This run uses the IHP SG13G2 PDK with a modified .lib file. The gates' delay, capacitance and power values were changed, so the results differ from those of the original IHP SG13G2. The other PDK files (.lef, .gds, wire RC) are unchanged.

===== config.mk =====
export PLATFORM = ihp-sg13g2
export DESIGN_NAME = alu_share_arbiter
export DESIGN_NICKNAME = d
export VERILOG_FILES = /design/src/rtl/alu_pkg.sv /design/src/rtl/alu_8bit.sv /design/src/rtl/alu_share_arbiter.sv
export SDC_FILE = /design/constraint.sdc
export NUM_CORES = 1
export LEC_CHECK = 0
export ABC_AREA = 1
export BUFFER_PORTS_ARGS = -buffer_cell sg13g2_buf_1
export CAP_MARGIN = 20
export CORE_ASPECT_RATIO = 0.6
export CORE_MARGIN = 22
export CORE_UTILIZATION = 30
export CTS_BUF_LIST = sg13g2_buf_4 sg13g2_buf_8 sg13g2_buf_16
export DETAILED_ROUTE_END_ITERATION = 16
export GPL_TIMING_DRIVEN = 0
export LIB_FILES = /design/modified/sg13g2_stdcell_typ_1p20V_25C.lib
export PLACE_DENSITY = 0.49
export SLEW_MARGIN = 20
export SYNTH_ARGS = -nofsm -noshare
export SYNTH_HDL_FRONTEND = slang
export SYNTH_SLANG_ARGS = --single-unit
export TNS_END_PERCENT = 1

===== constraint.sdc =====
create_clock -name clk -period 2.1 [get_ports clk]
set_input_delay 0.105 -clock clk [delete_from_list [all_inputs] [get_ports clk]]
set_output_delay 0.105 -clock clk [all_outputs]
set_load 0.05 [all_outputs]

===== src/rtl/alu_pkg.sv =====
// Shared constants for the shared-ALU arbiter: widths, opcodes, FSM states.
// Latency: n/a (package only).
// Backpressure: n/a (package only).
package alu_pkg;

    localparam int DATA_W = 8;
    localparam int OP_W   = 3;
    localparam int RES_W  = DATA_W + 1;

    localparam logic [OP_W-1:0] OP_AND = 3'b000;
    localparam logic [OP_W-1:0] OP_OR  = 3'b001;
    localparam logic [OP_W-1:0] OP_ADD = 3'b010;
    localparam logic [OP_W-1:0] OP_SUB = 3'b011;
    localparam logic [OP_W-1:0] OP_XOR = 3'b100;
    localparam logic [OP_W-1:0] OP_NOT = 3'b101;
    localparam logic [OP_W-1:0] OP_INC = 3'b110;
    localparam logic [OP_W-1:0] OP_DEC = 3'b111;

    typedef enum logic [1:0] {
        S_IDLE = 2'd0,
        S_EXEC = 2'd1,
        S_RESP = 2'd2
    } state_e;

endpackage


===== src/rtl/alu_8bit.sv =====
// Combinational 8-bit ALU; bit 8 of the result carries the carry/borrow.
// Latency: 0 cycles (pure combinational).
// Backpressure: none; output follows inputs.
module alu_8bit
    import alu_pkg::*;
(
    input  logic [DATA_W-1:0] a_i,
    input  logic [DATA_W-1:0] b_i,
    input  logic [OP_W-1:0]   sel_i,
    output logic [RES_W-1:0]  result_o
);

    // Decode the opcode; the 3-bit space is fully used so no illegal codes exist.
    always_comb begin
        result_o = '0;
        case (sel_i)
            OP_AND:  result_o = {1'b0, a_i & b_i};
            OP_OR:   result_o = {1'b0, a_i | b_i};
            OP_ADD:  result_o = {1'b0, a_i} + {1'b0, b_i};
            OP_SUB:  result_o = {1'b0, a_i} - {1'b0, b_i};
            OP_XOR:  result_o = {1'b0, a_i ^ b_i};
            OP_NOT:  result_o = {1'b0, ~a_i};
            OP_INC:  result_o = {1'b0, a_i} + 9'd1;
            OP_DEC:  result_o = {1'b0, a_i} - 9'd1;
            default: result_o = '0;
        endcase
    end

endmodule


===== src/rtl/alu_share_arbiter.sv =====
// Round-robin share of one alu_8bit between two valid/ready requesters.
// Latency: accept edge T, response valid from T+2; at least 3 cycles per transaction.
// Backpressure: holds the response (and refuses new requests) until the winner's rsp_ready.
module alu_share_arbiter
    import alu_pkg::*;
(
    input  logic              clk,
    input  logic              rst_n,
    input  logic              req0_valid,
    output logic              req0_ready,
    input  logic [DATA_W-1:0] req0_a,
    input  logic [DATA_W-1:0] req0_b,
    input  logic [OP_W-1:0]   req0_sel,
    output logic              rsp0_valid,
    input  logic              rsp0_ready,
    output logic [RES_W-1:0]  rsp0_result,
    input  logic              req1_valid,
    output logic              req1_ready,
    input  logic [DATA_W-1:0] req1_a,
    input  logic [DATA_W-1:0] req1_b,
    input  logic [OP_W-1:0]   req1_sel,
    output logic              rsp1_valid,
    input  logic              rsp1_ready,
    output logic [RES_W-1:0]  rsp1_result,
    output logic              busy,
    output logic              grant_id
);

    state_e              state_q;
    logic [DATA_W-1:0]   a_q;
    logic [DATA_W-1:0]   b_q;
    logic [OP_W-1:0]     sel_q;
    logic                grant_q;
    logic                last_grant_q;
    logic [RES_W-1:0]    res_q;
    logic                rsp0_valid_q;
    logic                rsp1_valid_q;
    logic                busy_q;
    logic [RES_W-1:0]    alu_res;

    logic                winner;
    logic                accept;
    logic                rsp_done;

    // Pick the requester: the lone valid one, or the port that did not win last time.
    always_comb begin
        winner   = (req0_valid && req1_valid) ? ~last_grant_q : req1_valid;
        // Gating with rst_n keeps both readies low while reset is held.
        accept   = rst_n && (state_q == S_IDLE) && (req0_valid || req1_valid);
        rsp_done = grant_q ? (rsp1_valid_q && rsp1_ready) : (rsp0_valid_q && rsp0_ready);
    end

    // The accept pulse is combinational so the requester sees it in the cycle it is taken.
    assign req0_ready  = accept && !winner;
    assign req1_ready  = accept &&  winner;

    assign rsp0_valid  = rsp0_valid_q;
    assign rsp1_valid  = rsp1_valid_q;
    assign rsp0_result = rsp0_valid_q ? res_q : '0;
    assign rsp1_result = rsp1_valid_q ? res_q : '0;
    assign busy        = busy_q;
    assign grant_id    = grant_q;

    alu_8bit u_alu (
        .a_i      (a_q),
        .b_i      (b_q),
        .sel_i    (sel_q),
        .result_o (alu_res)
    );

    // Transaction FSM: capture operands on accept, execute, then hold the response.
    always_ff @(posedge clk or negedge rst_n) begin
        if (!rst_n) begin
            state_q      <= S_IDLE;
            a_q          <= '0;
            b_q          <= '0;
            sel_q        <= '0;
            grant_q      <= 1'b0;
            last_grant_q <= 1'b1;
            res_q        <= '0;
            rsp0_valid_q <= 1'b0;
            rsp1_valid_q <= 1'b0;
            busy_q       <= 1'b0;
        end else begin
            case (state_q)
                S_IDLE: begin
                    if (accept) begin
                        state_q <= S_EXEC;
                        grant_q <= winner;
                        busy_q  <= 1'b1;
                        a_q     <= winner ? req1_a   : req0_a;
                        b_q     <= winner ? req1_b   : req0_b;
                        sel_q   <= winner ? req1_sel : req0_sel;
                    end
                end
                S_EXEC: begin
                    state_q <= S_RESP;
                    res_q   <= alu_res;
                    if (grant_q) begin
                        rsp1_valid_q <= 1'b1;
                    end else begin
                        rsp0_valid_q <= 1'b1;
                    end
                end
                S_RESP: begin
                    if (rsp_done) begin
                        state_q      <= S_IDLE;
                        last_grant_q <= grant_q;
                        rsp0_valid_q <= 1'b0;
                        rsp1_valid_q <= 1'b0;
                        busy_q       <= 1'b0;
                    end
                end
                default: begin
                    state_q <= S_IDLE;
                end
            endcase
        end
    end

endmodule


===== ihp-sg13g2_excerpts/config.mk =====
# Some lines of ihp-sg13g2/config.mk
# The design's config.mk overrides what is set with ?=.
export DONT_USE_CELLS += \
sg13g2_lgcp_1 \
sg13g2_sighold \
sg13g2_slgcp_1 \
sg13g2_dfrbp_2
export IO_PLACER_V ?= Metal2
export IO_PLACER_H ?= Metal3
export CORE_MARGIN ?= 17.5
export PLACE_DENSITY ?= 0.65
export MIN_ROUTING_LAYER    ?= Metal2
export MAX_ROUTING_LAYER    ?= Metal5

===== ihp-sg13g2_excerpts/tech.lef =====
# Some lines of ihp-sg13g2/lef/sg13g2_tech.lef
LAYER Metal2
  TYPE ROUTING ;
  DIRECTION VERTICAL ;
  PITCH 0.48 ;
  WIDTH 0.20 ;
END Metal2
LAYER Metal3
  TYPE ROUTING ;
  DIRECTION HORIZONTAL ;
  PITCH 0.42 ;
  WIDTH 0.20 ;
END Metal3
LAYER Metal4
  TYPE ROUTING ;
  DIRECTION VERTICAL ;
  PITCH 0.48 ;
  WIDTH 0.20 ;
END Metal4
LAYER Metal5
  TYPE ROUTING ;
  DIRECTION HORIZONTAL ;
  PITCH 0.42 ;
  WIDTH 0.20 ;
END Metal5
# Some lines of ihp-sg13g2/lef/sg13g2_stdcell.lef
SITE CoreSite
  CLASS CORE ;
  SIZE 0.48 BY 3.78 ;
END CoreSite

===== ihp-sg13g2_excerpts/setRC.tcl =====
# Some lines of ihp-sg13g2/setRC.tcl
# kohm/um and pF/um, for estimates until the routed wires are extracted.
set_layer_rc -layer Metal2 -resistance 2.53519E-03 -capacitance 1.69121E-04
set_layer_rc -layer Metal3 -resistance 1.54329E-03 -capacitance 1.82832E-04
set_layer_rc -layer Metal4 -resistance 6.31424E-04 -capacitance 1.66454E-04
set_layer_rc -layer Metal5 -resistance 6.84051E-04 -capacitance 8.57431E-05
set_wire_rc -signal -resistance 2.07259E-03 -capacitance 1.73072E-04
set_wire_rc -clock -resistance 2.48603E-03 -capacitance 1.44812E-04

===== ihp-sg13g2_excerpts/modified/cells.lib =====
/* modified .lib (not the original values) */
/* An excerpt, not the whole library; the values are the modified ones that the flow read. Cells:
   for some kinds of gate, the type with the most total area after synthesis of the first run. Some
   cells of the worst setup path after layout of the first run are included. Delay tables are given
   for some arcs of that path, cut to the rows and columns near its slews and loads. Where several
   tables fit an arc's edges, the slowest sets its delay; tables that set no delay on this path are
   left out. The other tables are samples, cut to their first index points. Other cells, attributes
   and tables are omitted. */
/* /design/modified/sg13g2_stdcell_typ_1p20V_25C.lib (modified) */
library (sg13g2_stdcell_typ_1p20V_25C) {
  delay_model : table_lookup;
  capacitive_load_unit (1,pf);
  leakage_power_unit : "1pW";
  time_unit : "1ns";
  voltage_unit : "1V";
  nom_voltage : 1.2;
  power_lut_template (POWER_7x7ds1) {
    variable_1 : input_transition_time;
    variable_2 : total_output_net_capacitance;
  }
  lu_table_template (TIMING_DELAY_7x7ds1) {
    variable_1 : input_net_transition;
    variable_2 : total_output_net_capacitance;
  }
  power_lut_template (passive_POWER_7x1ds1) {
    variable_1 : input_transition_time;
  }
  cell (sg13g2_a21oi_1) {
    area : 9.072;
    cell_leakage_power : 233.533;
    pin (Y) {
      direction : "output";
      function : "!((A1*A2)+B1)";
      max_capacitance : 0.3;
      timing () {
        related_pin : "B1";
        timing_sense : negative_unate;
        timing_type : combinational;
        when : "(A1 * !A2)";
        cell_rise (TIMING_DELAY_7x7ds1) {
          index_1 ("0.0186, 0.0966, 0.174");
          index_2 ("0.001, 0.0234, 0.039");
          values ( \
            "0.0243385, 0.0978351, 0.147653", \
            "0.0393108, 0.117215, 0.16717", \
            "0.0484345, 0.135698, 0.186173" \
          );
        }
      }
    }
    pin (A1) {
      direction : "input";
      capacitance : 0.00277281;
    }
    pin (A2) {
      direction : "input";
      capacitance : 0.00280553;
    }
    pin (B1) {
      direction : "input";
      capacitance : 0.00264803;
    }
  }
  cell (sg13g2_and2_1) {
    area : 9.072;
    cell_leakage_power : 251.826;
    pin (X) {
      direction : "output";
      function : "(A*B)";
      max_capacitance : 0.3;
      timing () {
        related_pin : "A";
        timing_sense : positive_unate;
        timing_type : combinational;
        cell_rise (TIMING_DELAY_7x7ds1) {
          index_1 ("0.0186, 0.0966");
          index_2 ("0.001, 0.0234");
          values ( \
            "0.0417674, 0.0851017", \
            "0.0620469, 0.105994" \
          );
        }
      }
    }
    pin (A) {
      direction : "input";
      capacitance : 0.00203405;
    }
    pin (B) {
      direction : "input";
      capacitance : 0.0020289;
    }
  }
  cell (sg13g2_buf_1) {
    area : 7.2576;
    cell_leakage_power : 266.967;
    pin (X) {
      direction : "output";
      function : "A";
      max_capacitance : 0.3;
      timing () {
        related_pin : "A";
        timing_sense : positive_unate;
        timing_type : combinational;
        cell_rise (TIMING_DELAY_7x7ds1) {
          index_1 ("0.0186, 0.0966, 0.174, 0.3294");
          index_2 ("0.001, 0.0234, 0.039, 0.0648");
          values ( \
            "0.0323056, 0.0749548, 0.103279, 0.150032", \
            "0.0539333, 0.0969982, 0.125369, 0.172048", \
            "0.0674622, 0.111006, 0.139323, 0.186081", \
            "0.0863902, 0.131758, 0.160021, 0.206568" \
          );
        }
      }
    }
    pin (A) {
      direction : "input";
      capacitance : 0.00160701;
    }
  }
  cell (sg13g2_dfrbpq_1) {
    area : 48.9888;
    cell_leakage_power : 770.879;
    pin (Q) {
      direction : "output";
      function : "IQ";
      max_capacitance : 0.3;
      timing () {
        related_pin : "CLK";
        timing_sense : non_unate;
        timing_type : rising_edge;
        cell_rise (TIMING_DELAY_7x7ds1) {
          index_1 ("0.0186, 0.0966, 0.174");
          index_2 ("0.001, 0.0234");
          values ( \
            "0.0984766, 0.13958", \
            "0.122146, 0.163612", \
            "0.138318, 0.179707" \
          );
        }
      }
    }
    pin (CLK) {
      direction : "input";
      capacitance : 0.00218805;
      internal_power () {
        rise_power (passive_POWER_7x1ds1) {
          index_1 ("0.0186, 0.0966");
          values ( \
            "0.013919, 0.0134322" \
          );
        }
      }
    }
    pin (D) {
      direction : "input";
      capacitance : 0.0011215;
    }
    pin (RESET_B) {
      direction : "input";
      capacitance : 0.00401846;
    }
    ff (IQ,IQN) {
      clear : "RESET_B'";
      clocked_on : "CLK";
      next_state : "D";
    }
  }
  cell (sg13g2_inv_1) {
    area : 5.4432;
    cell_leakage_power : 119.706;
    pin (Y) {
      direction : "output";
      function : "!(A)";
      max_capacitance : 0.3;
      timing () {
        related_pin : "A";
        timing_sense : negative_unate;
        timing_type : combinational;
        cell_fall (TIMING_DELAY_7x7ds1) {
          index_1 ("0.0186, 0.0966");
          index_2 ("0.001, 0.0234, 0.039");
          values ( \
            "0.0182931, 0.0663763, 0.0980794", \
            "0.0365095, 0.108422, 0.143043" \
          );
        }
      }
    }
    pin (A) {
      direction : "input";
      capacitance : 0.00229396;
    }
  }
  cell (sg13g2_nand2_1) {
    area : 7.2576;
    cell_leakage_power : 193.365;
    pin (Y) {
      direction : "output";
      function : "!(A*B)";
      max_capacitance : 0.3;
      timing () {
        related_pin : "B";
        timing_sense : negative_unate;
        timing_type : combinational;
        cell_fall (TIMING_DELAY_7x7ds1) {
          index_1 ("0.0966, 0.174");
          index_2 ("0.001, 0.0234");
          values ( \
            "0.0435769, 0.120494", \
            "0.053999, 0.143342" \
          );
        }
      }
      internal_power () {
        related_pin : "B";
        rise_power (POWER_7x7ds1) {
          index_1 ("0.0186, 0.0966");
          index_2 ("0.001, 0.0234");
          values ( \
            "0.00276214, 0.00297105", \
            "0.00254612, 0.00277829" \
          );
        }
      }
    }
    pin (A) {
      direction : "input";
      capacitance : 0.00268391;
    }
    pin (B) {
      direction : "input";
      capacitance : 0.00276965;
    }
  }
  cell (sg13g2_nor2_1) {
    area : 7.2576;
    cell_leakage_power : 182.432;
    pin (Y) {
      direction : "output";
      function : "!(A+B)";
      max_capacitance : 0.3;
      timing () {
        related_pin : "B";
        timing_sense : negative_unate;
        timing_type : combinational;
        cell_rise (TIMING_DELAY_7x7ds1) {
          index_1 ("0.0186, 0.0966");
          index_2 ("0.001, 0.0234");
          values ( \
            "0.0258739, 0.122555", \
            "0.0425724, 0.148327" \
          );
        }
      }
      internal_power () {
        related_pin : "B";
        rise_power (POWER_7x7ds1) {
          index_1 ("0.0186, 0.0966, 0.174");
          index_2 ("0.001, 0.0234");
          values ( \
            "0.00236173, 0.00280347", \
            "0.00227354, 0.00253567", \
            "0.00243646, 0.00251228" \
          );
        }
      }
    }
    pin (A) {
      direction : "input";
      capacitance : 0.00209807;
    }
    pin (B) {
      direction : "input";
      capacitance : 0.00201415;
    }
  }
  cell (sg13g2_o21ai_1) {
    area : 9.072;
    cell_leakage_power : 292.538;
    pin (Y) {
      direction : "output";
      function : "!((A1+A2)*B1)";
      max_capacitance : 0.3;
      timing () {
        related_pin : "A1";
        timing_sense : negative_unate;
        timing_type : combinational;
        cell_rise (TIMING_DELAY_7x7ds1) {
          index_1 ("0.0186, 0.0966, 0.174");
          index_2 ("0.001, 0.0234");
          values ( \
            "0.0614942, 0.205737", \
            "0.0877204, 0.235549", \
            "0.104773, 0.261064" \
          );
        }
      }
    }
    pin (A1) {
      direction : "input";
      capacitance : 0.00316926;
    }
    pin (A2) {
      direction : "input";
      capacitance : 0.00314016;
    }
    pin (B1) {
      direction : "input";
      capacitance : 0.00301705;
    }
  }
  cell (sg13g2_xnor2_1) {
    area : 14.5152;
    cell_leakage_power : 286.307;
    pin (Y) {
      direction : "output";
      function : "!(A^B)";
      max_capacitance : 0.3;
      timing () {
        related_pin : "A";
        timing_sense : non_unate;
        timing_type : combinational;
        cell_rise (TIMING_DELAY_7x7ds1) {
          index_1 ("0.0186, 0.0966, 0.174");
          index_2 ("0.001, 0.0234, 0.039");
          values ( \
            "0.0288299, 0.0987999, 0.146464", \
            "0.043427, 0.115849, 0.163706", \
            "0.052495, 0.130575, 0.178845" \
          );
        }
      }
    }
    pin (A) {
      direction : "input";
      capacitance : 0.00477852;
    }
    pin (B) {
      direction : "input";
      capacitance : 0.00432506;
    }
  }
}

(results with the modified .lib)
# Cells and area after synthesis of the first run, for the excerpt's cell types
synth_cell_usage:
  columns: ["lib_cell", "n", "total_area_um2"]
  rows:
  - ["dfrbpq_1", 35, 1714.6]
  - ["nand2_1", 65, 471.7]
  - ["nor2_1", 39, 283.0]
  - ["inv_1", 43, 234.1]
  - ["a21oi_1", 19, 172.4]
  - ["o21ai_1", 19, 172.4]
  - ["xnor2_1", 9, 130.6]
  - ["buf_1", 9, 65.3]
  - ["and2_1", 3, 27.2]
  - ["types not in the excerpt (14)", 100, 1128.1]
  - ["all cells", 341, 4399.5]

# Worst setup path after layout of the first run, arc by arc
# Loads are pin plus wire capacitance. Wire resistance can move a delay away from a plain table lookup.
layout_path_start:
  path_type: "in2out"
  input_arrival_ns: 0.1050
layout_path_arcs:
  columns: ["lib_cell", "pins", "edges", "wire_delay_in_ns", "input_transition_ns", "load_pF", "arc_delay_ns", "t_out_ns"]
  rows:
  - ["buf_1", "A to X", "rise to rise", 0.0001, 0.0001, 0.0025, 0.0300, 0.1351]
  - ["buf_1", "A to X", "rise to rise", 0.0000, 0.0127, 0.0248, 0.0754, 0.2105]
  - ["buf_1", "A to X", "rise to rise", 0.0011, 0.0696, 0.0474, 0.1324, 0.3440]
  - ["buf_1", "A to X", "rise to rise", 0.0010, 0.1285, 0.0466, 0.1444, 0.4894]
  - ["nand2_1", "B to Y", "rise to fall", 0.0007, 0.1267, 0.0033, 0.0561, 0.5462]
  - ["a21oi_1", "B1 to Y", "fall to rise", 0.0000, 0.0313, 0.0031, 0.0338, 0.5800]
  - ["and2_1", "A to X", "rise to rise", 0.0000, 0.0296, 0.0217, 0.0846, 0.6646]
  - ["inv_1", "A to Y", "rise to fall", 0.0003, 0.0616, 0.0136, 0.0625, 0.7274]
  - ["nor2_1", "B to Y", "fall to rise", 0.0002, 0.0508, 0.0055, 0.0528, 0.7804]
  - ["buf_1", "A to X", "rise to rise", 0.0000, 0.0486, 0.0138, 0.0650, 0.8454]
  - ["buf_1", "A to X", "rise to rise", 0.0001, 0.0420, 0.0429, 0.1166, 0.9621]
  - ["buf_1", "A to X", "rise to rise", 0.0001, 0.1168, 0.0523, 0.1527, 1.1148]
layout_capture:
  t_arrival_ns: 1.1155
  required_ns: 1.9950
  path_slack_ns: 0.8795

(results with the modified .lib)
==> qor.yml, run 1 <==
detailed_routing:
  drt_iter0_markers: 56
  drc: 0
  detail-route-antenna-nets: 0
  drt_first_pass_iters: 4
  vias_per_cell: 5.58
  route.final.wire_length_mm: 10.8
  num_vias: 2446
  wl_per_cell_um: 24.8
pwr:
  switching_share: 0.351
  powerDensity_nw_per_um2: 858
  p_leak_nw: 1540
  clkPwrFrac: 0.106
  p_int_mw: 2.92
  combinationalPowerShare: 0.478
  seqPwrFrac: 0.416
  irDropWorstVdd_mv: 19.8
  power_switching_mw: 1.58
timing:
  max_slew_margin: 0.839
  fin_skew_ns: 0.00158
  clock.fmax_ghz: 0.819
  setup-tns-final_ns: 0
  rsz0062_at_grt: "false"
  hold_slack_ns: 0.121
  worst_pin_slew_ns: 0.403
  hold_viol_final: 0
  fanout_violations: 0
  slew_violations: 0
  finalCriticalPeriod_ns: 1.22
  post-route-period-util: 0.581
  finalSetupViolations: 0
synth:
  ys_seq_area_frac: 0.390
  synth_top_area_frac: 0.390
  synth_most_common_cell: "nand2_1"
  synth.net_count: 385
  ys_types: 23
  netlist_instances: 341
  synthTopCellsByArea: "dfrbpq_1, nand2_1, nor2_1"
  ys_ff_latch: 35
  synth_area_um2: 4400
  avgSynthCellArea_um2: 12.9
  ys.flop_type: "dfrbpq_1"
  synth.largest_area_cell: "dfrbpq_1"
  yosys_warnings: 1
  yosys-top-cells-count: "nand2_1, inv_1, nor2_1"
global_routing:
  grt_pass1_wl_mm: 16.7
  grt_usage: 0.0545
  grt_max_degree: 9
  antenna_found_initial: 0
  grt_pass1_vias: 2726
  gr-total-overflow: 0
critical_path:
  worstPathMaxFanout: 8
  r2r_cells: 20
  cp-startpoint: "rst_n"
  critPathCaptureType: "output port"
  worstPathArrival_ns: 1.12
  ff2ff_setup_slack_ns: 1.10
  cp-start-kind: "primary input"
  rr_startpoint: "sel_q[0]$_DFFE_PN0P_"
  worstPathRequired_ns: 2.00
  crit_end: "req0_ready"
  critical_path_class: "in -> out"
  r2r-end: "res_q[8]$_DFFE_PN0P_"
cells_and_area:
  fill_cells: 972
  regArea_um2: 1710
  areaGrowthSynthToFinish_pct: 19.1
  instances_no_fill: 438
  drive_gt1_frac: 0.103
  antenna_cells: 0
  multi_input_area_um2: 2310
  nNetsFinal: 479
cts:
  htreeDepth: 3
  ctsResizeCount: 0
  cts_tree: "done"
  max-clock-path-buffers: 2
  hold_buffers: 0
  clkLatencyLatePin_ns: 0.10
  numCtsBuffers: 9
  cts.sinks: 35
  postCtsSetupBuffers: 0
  clk_pin_slew_ns: 0.02
  root_buffer: "buf_8"
hold_path:
  hp-class: "in -> reg"
floorplanning:
  die_h_um: 138
  nWellTaps: 0
  dieArea_um2: 27600
  die_width_um: 200
  initial_core_util: 0.311
  rows: 24
  ios: 68
  core_area_um2: 14200
placed_design:
  gp_congestion: 0.548
  port_buffers: 67
  hpwl_mm: 9.22
  numPlacedInstances: 424
job:
  max_cap_viol_count: 0
run_status:
  status: "finished, final reports clean"
## power by group through the flow
stage	logic (mW)	clock network, mW	registers, mW
after floorplan	1.67	0	1.87
after global placement	2.11	0	1.88
after detailed placement	2.16	0	1.89
after CTS	2.16	0.484	1.88
after global routing	2.39	0.508	1.91
final	2.15	0.477	1.87
## state kept, by name (all words and copies together), names as in the netlist
signal        cells
a_q               8
sel_q             3
grant_id          1
rsp1_valid        1
last_grant_q      1
rsp0_valid        1
b_q               8
busy              1
res_q             9
state_q           2
## critical path: stages
cell and delay, ns:
buf_1 0.03, buf_1 0.08, buf_1 0.13, buf_1 0.14, nand2_1 0.06, a21oi_1 0.03
and2_1 0.08, inv_1 0.06, nor2_1 0.05, buf_1 0.06, buf_1 0.12, buf_1 0.15
## routing by layer
metal / track usage / wire length [um] / vias up
Metal3: 0.116 / 6430 / 14
Metal4: 0 / 36 / 0
Metal5: 0 / 0 / -
Metal1: - / - / 1319
Metal2: 0.0998 / 4380 / 1113
## final cells by class
cell class,instances,area share
Buffer,11,0.0215
Clock buffer,9,0.0405
Clock inverter,5,0.00519
Inverter,47,0.0502
Multi-Input combinational cell,248,0.441
Sequential cell,35,0.327
Timing Repair Buffer,83,0.115
## worst min path at each step
| stage | startpoint | to | slack, ns | cells past startpoint |
|---|---|---|---|---|
| 2_1_floorplan | rst_n | a_q[0]$_DFFE_PN0P_ | 0.17 | 0 |
| 3_3_place_gp | res_q[1]$_DFFE_PN0P_ | res_q[1]$_DFFE_PN0P_ | 0.18 | 1 |
| 3_5_place_dp | res_q[1]$_DFFE_PN0P_ | res_q[1]$_DFFE_PN0P_ | 0.18 | 1 |
| 4_1_cts | req0_b[7] | b_q[7]$_DFFE_PN0P_ | 0.11 | 3 |
| 5_1_grt | req0_b[7] | b_q[7]$_DFFE_PN0P_ | 0.11 | 3 |
| 6_report | req0_b[7] | b_q[7]$_DFFE_PN0P_ | 0.12 | 3 |
## cell usage in the layout, fill, tap and decap left out, types with 10 or more instances in the layout
| cell type | instances |
|---|---|
| nor2b_2 | 10 |
| buf_1 | 92 |
| nand2_1 | 65 |
| nand3_1 | 23 |
| nor2_1 | 39 |
| a22oi_1 | 11 |
| dfrbpq_1 | 35 |
| nand2_2 | 10 |
| inv_1 | 48 |
| a21oi_1 | 19 |
| buf_8 | 11 |
| o21ai_1 | 19 |
## stage by stage
step | total power [mW] | area, um^2 | setup slack [ns] | util
CTS | 4.53 | 5240 | 0.821 | 0.370
global placement | 3.99 | 4890 | 0.794 | 0.345
global route | 4.81 | 5240 | 0.716 | 0.370
detailed placement | 4.04 | 5000 | 0.825 | 0.353
floorplan | 3.54 | 4400 | 1.21 | -
finish | 4.50 | 5240 | 0.880 | 0.370
## logic make-up (layout without fill, tap and decap cells)
kind of cell	Yosys count	in the layout	share of synthesized area
AOI/OAI and AO/OA	65	65	0.157
xor gates and xnor gates	15	15	0.0495
buffers and inverters	58	155	0.0854
DFF	35	35	0.390
and+or+nand+nor	168	168	0.318
Note: power is estimated with default switching activity, not from simulation.
==> run 2, diff against run 1 <==
--- a/config.mk
+++ b/config.mk
@@ -15,7 +15,7 @@
 export DETAILED_ROUTE_END_ITERATION = 16
 export GPL_TIMING_DRIVEN = 0
 export LIB_FILES = /design/modified/sg13g2_stdcell_typ_1p20V_25C.lib
-export PLACE_DENSITY = 0.49
+export PLACE_DENSITY = 0.51
 export SLEW_MARGIN = 20
 export SYNTH_ARGS = -nofsm -noshare
 export SYNTH_HDL_FRONTEND = slang
==> constraint.sdc (replaced) <==
create_clock -name clk -period 1.1 [get_ports clk]
set_input_delay 0.055 -clock clk [delete_from_list [all_inputs] [get_ports clk]]
set_output_delay 0.055 -clock clk [all_outputs]
set_load 0.05 [all_outputs]
(results with the modified .lib)
==> run 2 against run 1 <==
  * Global-route usage shrank 0.16 points
  * Register-to-register slack lost 1.0 ns
  * Sequential share of layout area is essentially flat
  * Critical endpoint is now res_q[8]$_DFFE_PN0P_
  * Clock-buffer cell count is the same
  * Utilization grew 0.077 points
  * Sequential cell count is the same
  * Sequential power grew 91%
  * Highest routed layer unchanged
==> qor.yml, run 2 (synthesized netlist as in run 1, its figures left out) <==
global_routing:
  gr-total-overflow: 0  # unchanged
  grt_pass1_wl_mm: 16.3  # -2.5%
  grt_max_degree: 9  # unchanged
  antenna_found_initial: 0  # unchanged
  grt_usage: 0.0529  # -0.00163
  grt_pass1_vias: 2646  # -2.9%
critical_path:
  critical_path_class: "reg -> reg"
  crit_top_cell: "nor2b_2"
  cp_cell_sequence: "buf_8 -> nand2_2 -> nor2_2 -> a21oi_2 -> nand2_2 -> xnor2_1 -> nor2b_2 -> nor2b_2 -> nor2b_2 -> nor2b_2 -> nor2b_2 -> nor2b_2 -> nor2b_2 -> nor2b_2 -> nor2b_2 -> nor2b_2 -> a21oi_2 -> xnor2_1 -> nand2_2 -> nand2_2"
  cpMaxStageDelayCell: "dfrbpq_1"
  ff2ff_setup_slack_ns: 0.1  # -1.00 ns
  worstPathMaxFanout: 7  # -1
  max_stage_delay_ns: 0.11  # -0.04 ns
  worstPathArrival_ns: 1.03  # -0.09 ns
  cp-start-kind: "flop"
  r2r-end: "res_q[8]$_DFFE_PN0P_"
  r2r_cells: 20  # unchanged
  worstPathRequired_ns: 1.13  # -0.87 ns
  rr_startpoint: "sel_q[0]$_DFFE_PN0P_"
  critPathCaptureType: "flop"
cts:
  cts_tree: "done"
  hold_buffers: 0  # unchanged
  numCtsBuffers: 9  # unchanged
  clk_pin_slew_ns: 0.02  # about the same
  htreeDepth: 3  # unchanged
  cts.sinks: 35  # unchanged
  root_buffer: "buf_8"
  max-clock-path-buffers: 2  # unchanged
  clkLatencyLatePin_ns: 0.10  # about the same
cells_and_area:
  top_register: "res_q"
  instances_no_fill: 438  # unchanged
  antenna_cells: 0  # unchanged
  layout_commonest_cell: "buf_1"
  drive_gt1_frac: 0.116  # +0.0137
  top_regs: "res_q x9, a_q x8, b_q x8"
  final_cell_mix: "buf_1, nand2_1, inv_1"
  nNetsFinal: 479  # unchanged
  largest_reg_flops: 9  # unchanged
  finish.instance_area_um2: 5250  # +0.21%
  areaGrowthSynthToFinish_pct: 19.4
pwr:
  irDropWorstVdd_mv: 44.6  # +120%
  fin_total_pwr_mw: 8.57  # +90%
  p_leak_nw: 1550  # +0.36%
  powerDensity_nw_per_um2: 1630  # +90%
detailed_routing:
  drt_iter0_markers: 103  # +84%
  vias_per_cell: 5.52  # -1.2%
  wl_per_cell_um: 24.2  # -2.2%
  drc: 0  # unchanged
  drt_first_pass_iters: 4  # unchanged
  detail-route-antenna-nets: 0  # unchanged
  route.final.wire_length_mm: 10.6  # -2.2%
  num_vias: 2416  # -1.2%
timing:
  post-route-period-util: 0.912
  fanout_violations: 0  # unchanged
  slew_violations: 0  # unchanged
  worst_pin_slew_ns: 0.405  # +0.00231 ns
  fin_skew_ns: 0.00125  # -0.000331 ns
  clock.fmax_ghz: 0.997
  finalCriticalPeriod_ns: 1.00
  max_slew_margin: 0.839  # -0.000921
  finalWorstSetupSlack_ns: 0.0965  # -0.783 ns
  finalSetupViolations: 0  # unchanged
  rsz0062_at_grt: "true"
  hold_viol_final: 0  # unchanged
job:
  max_cap_viol_count: 0  # unchanged
hold_path:
  hp-start: "req0_b[4]"
  hold_end: "b_q[4]$_DFFE_PN0P_"
  hp-class: "in -> reg"
  min_path_cells: 3  # unchanged
placed_design:
  hpwl_mm: 8.98  # -2.6%
  port_buffers: 67  # unchanged
  dpl_cell_area_um2: 5000  # unchanged
  gp_congestion: 0.543  # -0.95%
  numPlacedInstances: 424  # unchanged
  dp_slack_ns: 0.00854  # -0.817 ns
floorplanning:
  dieArea_um2: 27600  # unchanged
  die_width_um: 200  # unchanged
  core_area_um2: 14200  # unchanged
  initial_core_util: 0.311  # unchanged
  die_h_um: 138  # unchanged
  rows: 24  # unchanged
  nWellTaps: 0  # unchanged
  ios: 68  # unchanged
run_status:
  status: "finished, final reports clean"
[run 2: cell count changes in the layout (fill, tap and decap cells not counted)]
cell,change
dfrbpq_2,+1
dfrbpq_1,-1
buf_1,-5
buf_2,+5
[run 2: final cells by class]
cell class,instances,area (um^2)
Inverter,47,263
Clock inverter,5,27.2
Sequential cell,35,1720
Multi-Input combinational cell,248,2310
Timing Repair Buffer,83,611
Clock buffer,9,212
Buffer,11,112
Fill cell,954,8900
[run 2: worst max path at each step]
stage	start	cells after the start	end	slack, ns
finish	sel_q[0]$_DFFE_PN0P_	20	res_q[8]$_DFFE_PN0P_	0.1
global route	sel_q[0]$_DFFE_PN0P_	20	res_q[8]$_DFFE_PN0P_	-0.003
CTS	rst_n	11	req1_ready	0.005
detailed placement	rst_n	11	req1_ready	0.009
global placement	rst_n	8	req1_ready	-0.1
floorplan	sel_q[0]$_DFFE_PN0P_	20	res_q[8]$_DFFE_PN0P_	0.21
[run 2: worst max-delay path, delay by kind of cell, from the launching register on]
kind	cells	cell delay [ns]
AND/OR/NAND/NOR	15	0.58
flip-flops	1	0.11
XOR/XNOR	2	0.09
AO/OA/AOI/OAI	2	0.08
buffers and inverters	1	0.05
[run 2: routing by layer]
metal   up-vias  wire length [um]  track usage
Metal2     1084              4320       0.0966
Metal1     1320                 -            -
Metal3       12              6220        0.113
Metal4        0                79            0
Metal5        -                 0            0
[run 2: power breakdown]
group / internal [mW] / switching (mW)
combinational: 1.76 / 2.34
clock: 0.589 / 0.304
sequential: 3.23 / 0.338
[run 2: repair_timing]
item                                    4_1_cts  5_1_grt
setup buffers                                 0        0
endpoints found under the setup margin        0        3
hold endpoints to repair                      0        0
gates resized for setup                       0        6
[run 2: per-stage QoR]
stage                      util   TNS, ns  hold slack (ns)
after global placement    0.345    -0.764            0.169
after global routing      0.371  -0.00311           0.0671
after CTS                 0.370         0           0.0620
final                     0.371         0           0.0736
after detailed placement  0.353         0            0.173
after floorplan               -         0            0.116
==> run 3, diff against run 2 <==
--- a/config.mk
+++ b/config.mk
@@ -15,7 +15,7 @@
 export DETAILED_ROUTE_END_ITERATION = 16
 export GPL_TIMING_DRIVEN = 0
 export LIB_FILES = /design/modified/sg13g2_stdcell_typ_1p20V_25C.lib
-export PLACE_DENSITY = 0.51
+export PLACE_DENSITY_LB_ADDON = 0.3
 export SLEW_MARGIN = 20
 export SYNTH_ARGS = -nofsm -noshare
 export SYNTH_HDL_FRONTEND = slang
==> constraint.sdc (replaced) <==
create_clock -name clk -period 0.9 [get_ports clk]
set_input_delay 0.045 -clock clk [delete_from_list [all_inputs] [get_ports clk]]
set_output_delay 0.045 -clock clk [all_outputs]
set_load 0.05 [all_outputs]
(results with the modified .lib)
==> run 3 against run 2 <==
  * The flow now finishes with violations (setup timing)
  * Cell area up 4.4%
  * First-iteration DRC count decreased by 27%
  * Power up 27%
  * Setup slack lost 0.16 ns
  * Critical path type unchanged
  * Global-route usage barely moved
  * Critical endpoint unchanged
==> qor.yml, run 3 (synthesized netlist as in run 1, its figures left out) <==
cells_and_area:
  fill_cells: 956  # +0.21%
  areaGrowthSynthToFinish_pct: 24.6
  layout_commonest_cell: "buf_1"
  final_cell_mix: "buf_1, nand2_1, inv_1"
  largest_reg_flops: 9  # unchanged
  antenna_cells: 0  # unchanged
  top_register: "res_q"
  top_regs: "res_q x9, a_q x8, b_q x8"
  nNetsFinal: 501  # +4.6%
  drive_gt1_frac: 0.150  # +0.0336
  final_core_util: 0.387  # +0.0163
timing:
  finalSetupViolations: 2  # +2
  slew_violations: 0  # unchanged
  hold_viol_final: 0  # unchanged
  post-route-period-util: 1.07  # +0.155
  finalCriticalPeriod_ns: 0.960  # -0.0433 ns
  fin_skew_ns: 0.00114  # -0.000109 ns
  fanout_violations: 0  # unchanged
  clock.fmax_ghz: 1.04  # +4.5%
  setup-tns-final_ns: -0.115  # -0.115 ns
  finalWorstSetupSlack_ns: -0.0602  # -0.157 ns
  max_slew_margin: 0.847  # +0.00886
  worst_pin_slew_ns: 0.383  # -0.0222 ns
  rsz0062_at_grt: "true"
critical_path:
  ff2ff_setup_slack_ns: -0.06  # -0.16 ns
  worstPathArrival_ns: 0.99  # -0.04 ns
  cp-start-kind: "flop"
  critical_path_class: "reg -> reg"
  worstPathMaxFanout: 6  # -1
  critPathCaptureType: "flop"
  r2r-end: "res_q[8]$_DFFE_PN0P_"
  r2r_cells: 20  # unchanged
  worstPathRequired_ns: 0.93  # -0.20 ns
  rr_startpoint: "sel_q[1]$_DFFE_PN0P_"
hold_path:
  min_path_cells: 3  # unchanged
  hp-class: "in -> reg"
  hp-start: "req0_sel[1]"
  hold_end: "sel_q[1]$_DFFE_PN0P_"
run_status:
  violations: "setup timing"
  status: "complete, but fails checks"
cts:
  numCtsBuffers: 9  # unchanged
  cts.sinks: 35  # unchanged
  clk_pin_slew_ns: 0.02  # about the same
  cts_tree: "done"
  clkLatencyLatePin_ns: 0.10  # about the same
  root_buffer: "buf_8"
  max-clock-path-buffers: 2  # unchanged
  htreeDepth: 3  # unchanged
detailed_routing:
  drt_iter0_markers: 75  # -27%
  metal4_length_um: 103  # +30%
  wl_per_cell_um: 23.6  # -2.7%
  vias_per_cell: 5.43  # -1.5%
  wl_metal2_mm: 4.52  # +4.7%
  route.final.wire_length_mm: 10.8  # +2.2%
  detail-route-antenna-nets: 0  # unchanged
  num_vias: 2499  # +3.4%
  drc: 0  # unchanged
  drt_first_pass_iters: 4  # unchanged
  wl_metal3_mm: 6.22  # about the same
pwr:
  powerDensity_nw_per_um2: 1990  # +22%
  p_leak_nw: 1510  # -2.3%
  irDropWorstVdd_mv: 46.4  # +4.0%
global_routing:
  antenna_found_initial: 0  # unchanged
  gr-total-overflow: 0  # unchanged
  grt_pass1_vias: 2664  # +0.68%
  grt_pass1_wl_mm: 16.4  # +0.84%
  grt_max_degree: 9  # unchanged
  grt_usage: 0.0527  # -0.000248
floorplanning:
  core_area_um2: 14200  # unchanged
  nWellTaps: 0  # unchanged
  rows: 24  # unchanged
  die_width_um: 200  # unchanged
  ios: 68  # unchanged
  initial_core_util: 0.311  # unchanged
  die_h_um: 138  # unchanged
  dieArea_um2: 27600  # unchanged
placed_design:
  hpwl_mm: 8.83  # -1.7%
  port_buffers: 67  # unchanged
  gp_congestion: 0.561  # +3.3%
job:
  max_cap_viol_count: 0  # unchanged
[run 3: stage by stage]
step	setup slack [ns]	area, um^2	power (mW)	std cells	hold WS [ns]
3_3_place_gp	-0.247	4890	9.26	408	0.159
3_5_place_dp	-0.122	5000	9.41	424	0.163
2_1_floorplan	0.0131	4400	8.26	341	0.106
5_1_grt	-0.136	5480	11.6	460	0.0619
4_1_cts	-0.0448	5400	10.8	454	0.0570
6_report	-0.0602	5480	10.9	460	0.0627
[run 3: worst max-delay path by stage]
stage / startpoint / to / slack [ns] / cells past startpoint
finish: sel_q[1]$_DFFE_PN0P_ / res_q[8]$_DFFE_PN0P_ / -0.06 / 20
CTS: b_q[0]$_DFFE_PN0P_ / res_q[7]$_DFFE_PN0P_ / -0.04 / 15
floorplan: sel_q[0]$_DFFE_PN0P_ / res_q[8]$_DFFE_PN0P_ / 0.01 / 20
detailed placement: rst_n / req0_ready / -0.12 / 11
global route: sel_q[0]$_DFFE_PN0P_ / res_q[8]$_DFFE_PN0P_ / -0.14 / 21
global placement: rst_n / req0_ready / -0.25 / 8
[run 3: timing repair]
| item | 4_1_cts | 5_1_grt |
|---|---|---|
| pin swaps | 7 | 8 |
| hold buffers | 0 | 0 |
| setup buffers | 16 | 6 |
| gates resized for setup | 15 | 11 |
| endpoints found under the setup margin | 7 | 21 |
[run 3: critical path: stages, from the launching register on]
cell	delay, ns
dfrbpq_1	0.11
buf_8	0.04
nand2_2	0.05
and2_2	0.07
nand2_2	0.03
nand2_2	0.03
xnor2_1	0.06
nor2b_2	0.06
nor2b_2	0.04
nor2b_2	0.02
nor2b_2	0.04
nor2b_2	0.02
nor2b_2	0.04
nor2b_2	0.02
nor2b_2	0.04
nor2b_2	0.02
nor2b_2	0.05
a21oi_2	0.03
xnor2_1	0.04
nand2_2	0.04
nand2_2	0.02
[run 3: area by class of cell]
class / count / area (um^2) / share of cell area
Clock inverter: 5 / 27.2 / 0.00496
Buffer: 11 / 112 / 0.0205
Inverter: 47 / 270 / 0.0493
Clock buffer: 9 / 212 / 0.0387
Timing Repair Buffer: 105 / 800 / 0.146
Sequential cell: 35 / 1720 / 0.314
Multi-Input combinational cell: 248 / 2340 / 0.427
[run 3: metal layers]
metal / GRT usage / share of wire / up-vias
Metal4: 0 / 0.0095 / 0
Metal5: 0 / 0 / -
Metal2: 0.0976 / 0.42 / 1109
Metal1: - / - / 1364
Metal3: 0.111 / 0.57 / 26
[run 3: where the power goes]
group          internal, mW  total [mW]  switching, mW
Sequential             3.97        4.37          0.403
Combinational          2.38        5.42           3.04
Clock                 0.721        1.10          0.379
Total                  7.07        10.9           3.82
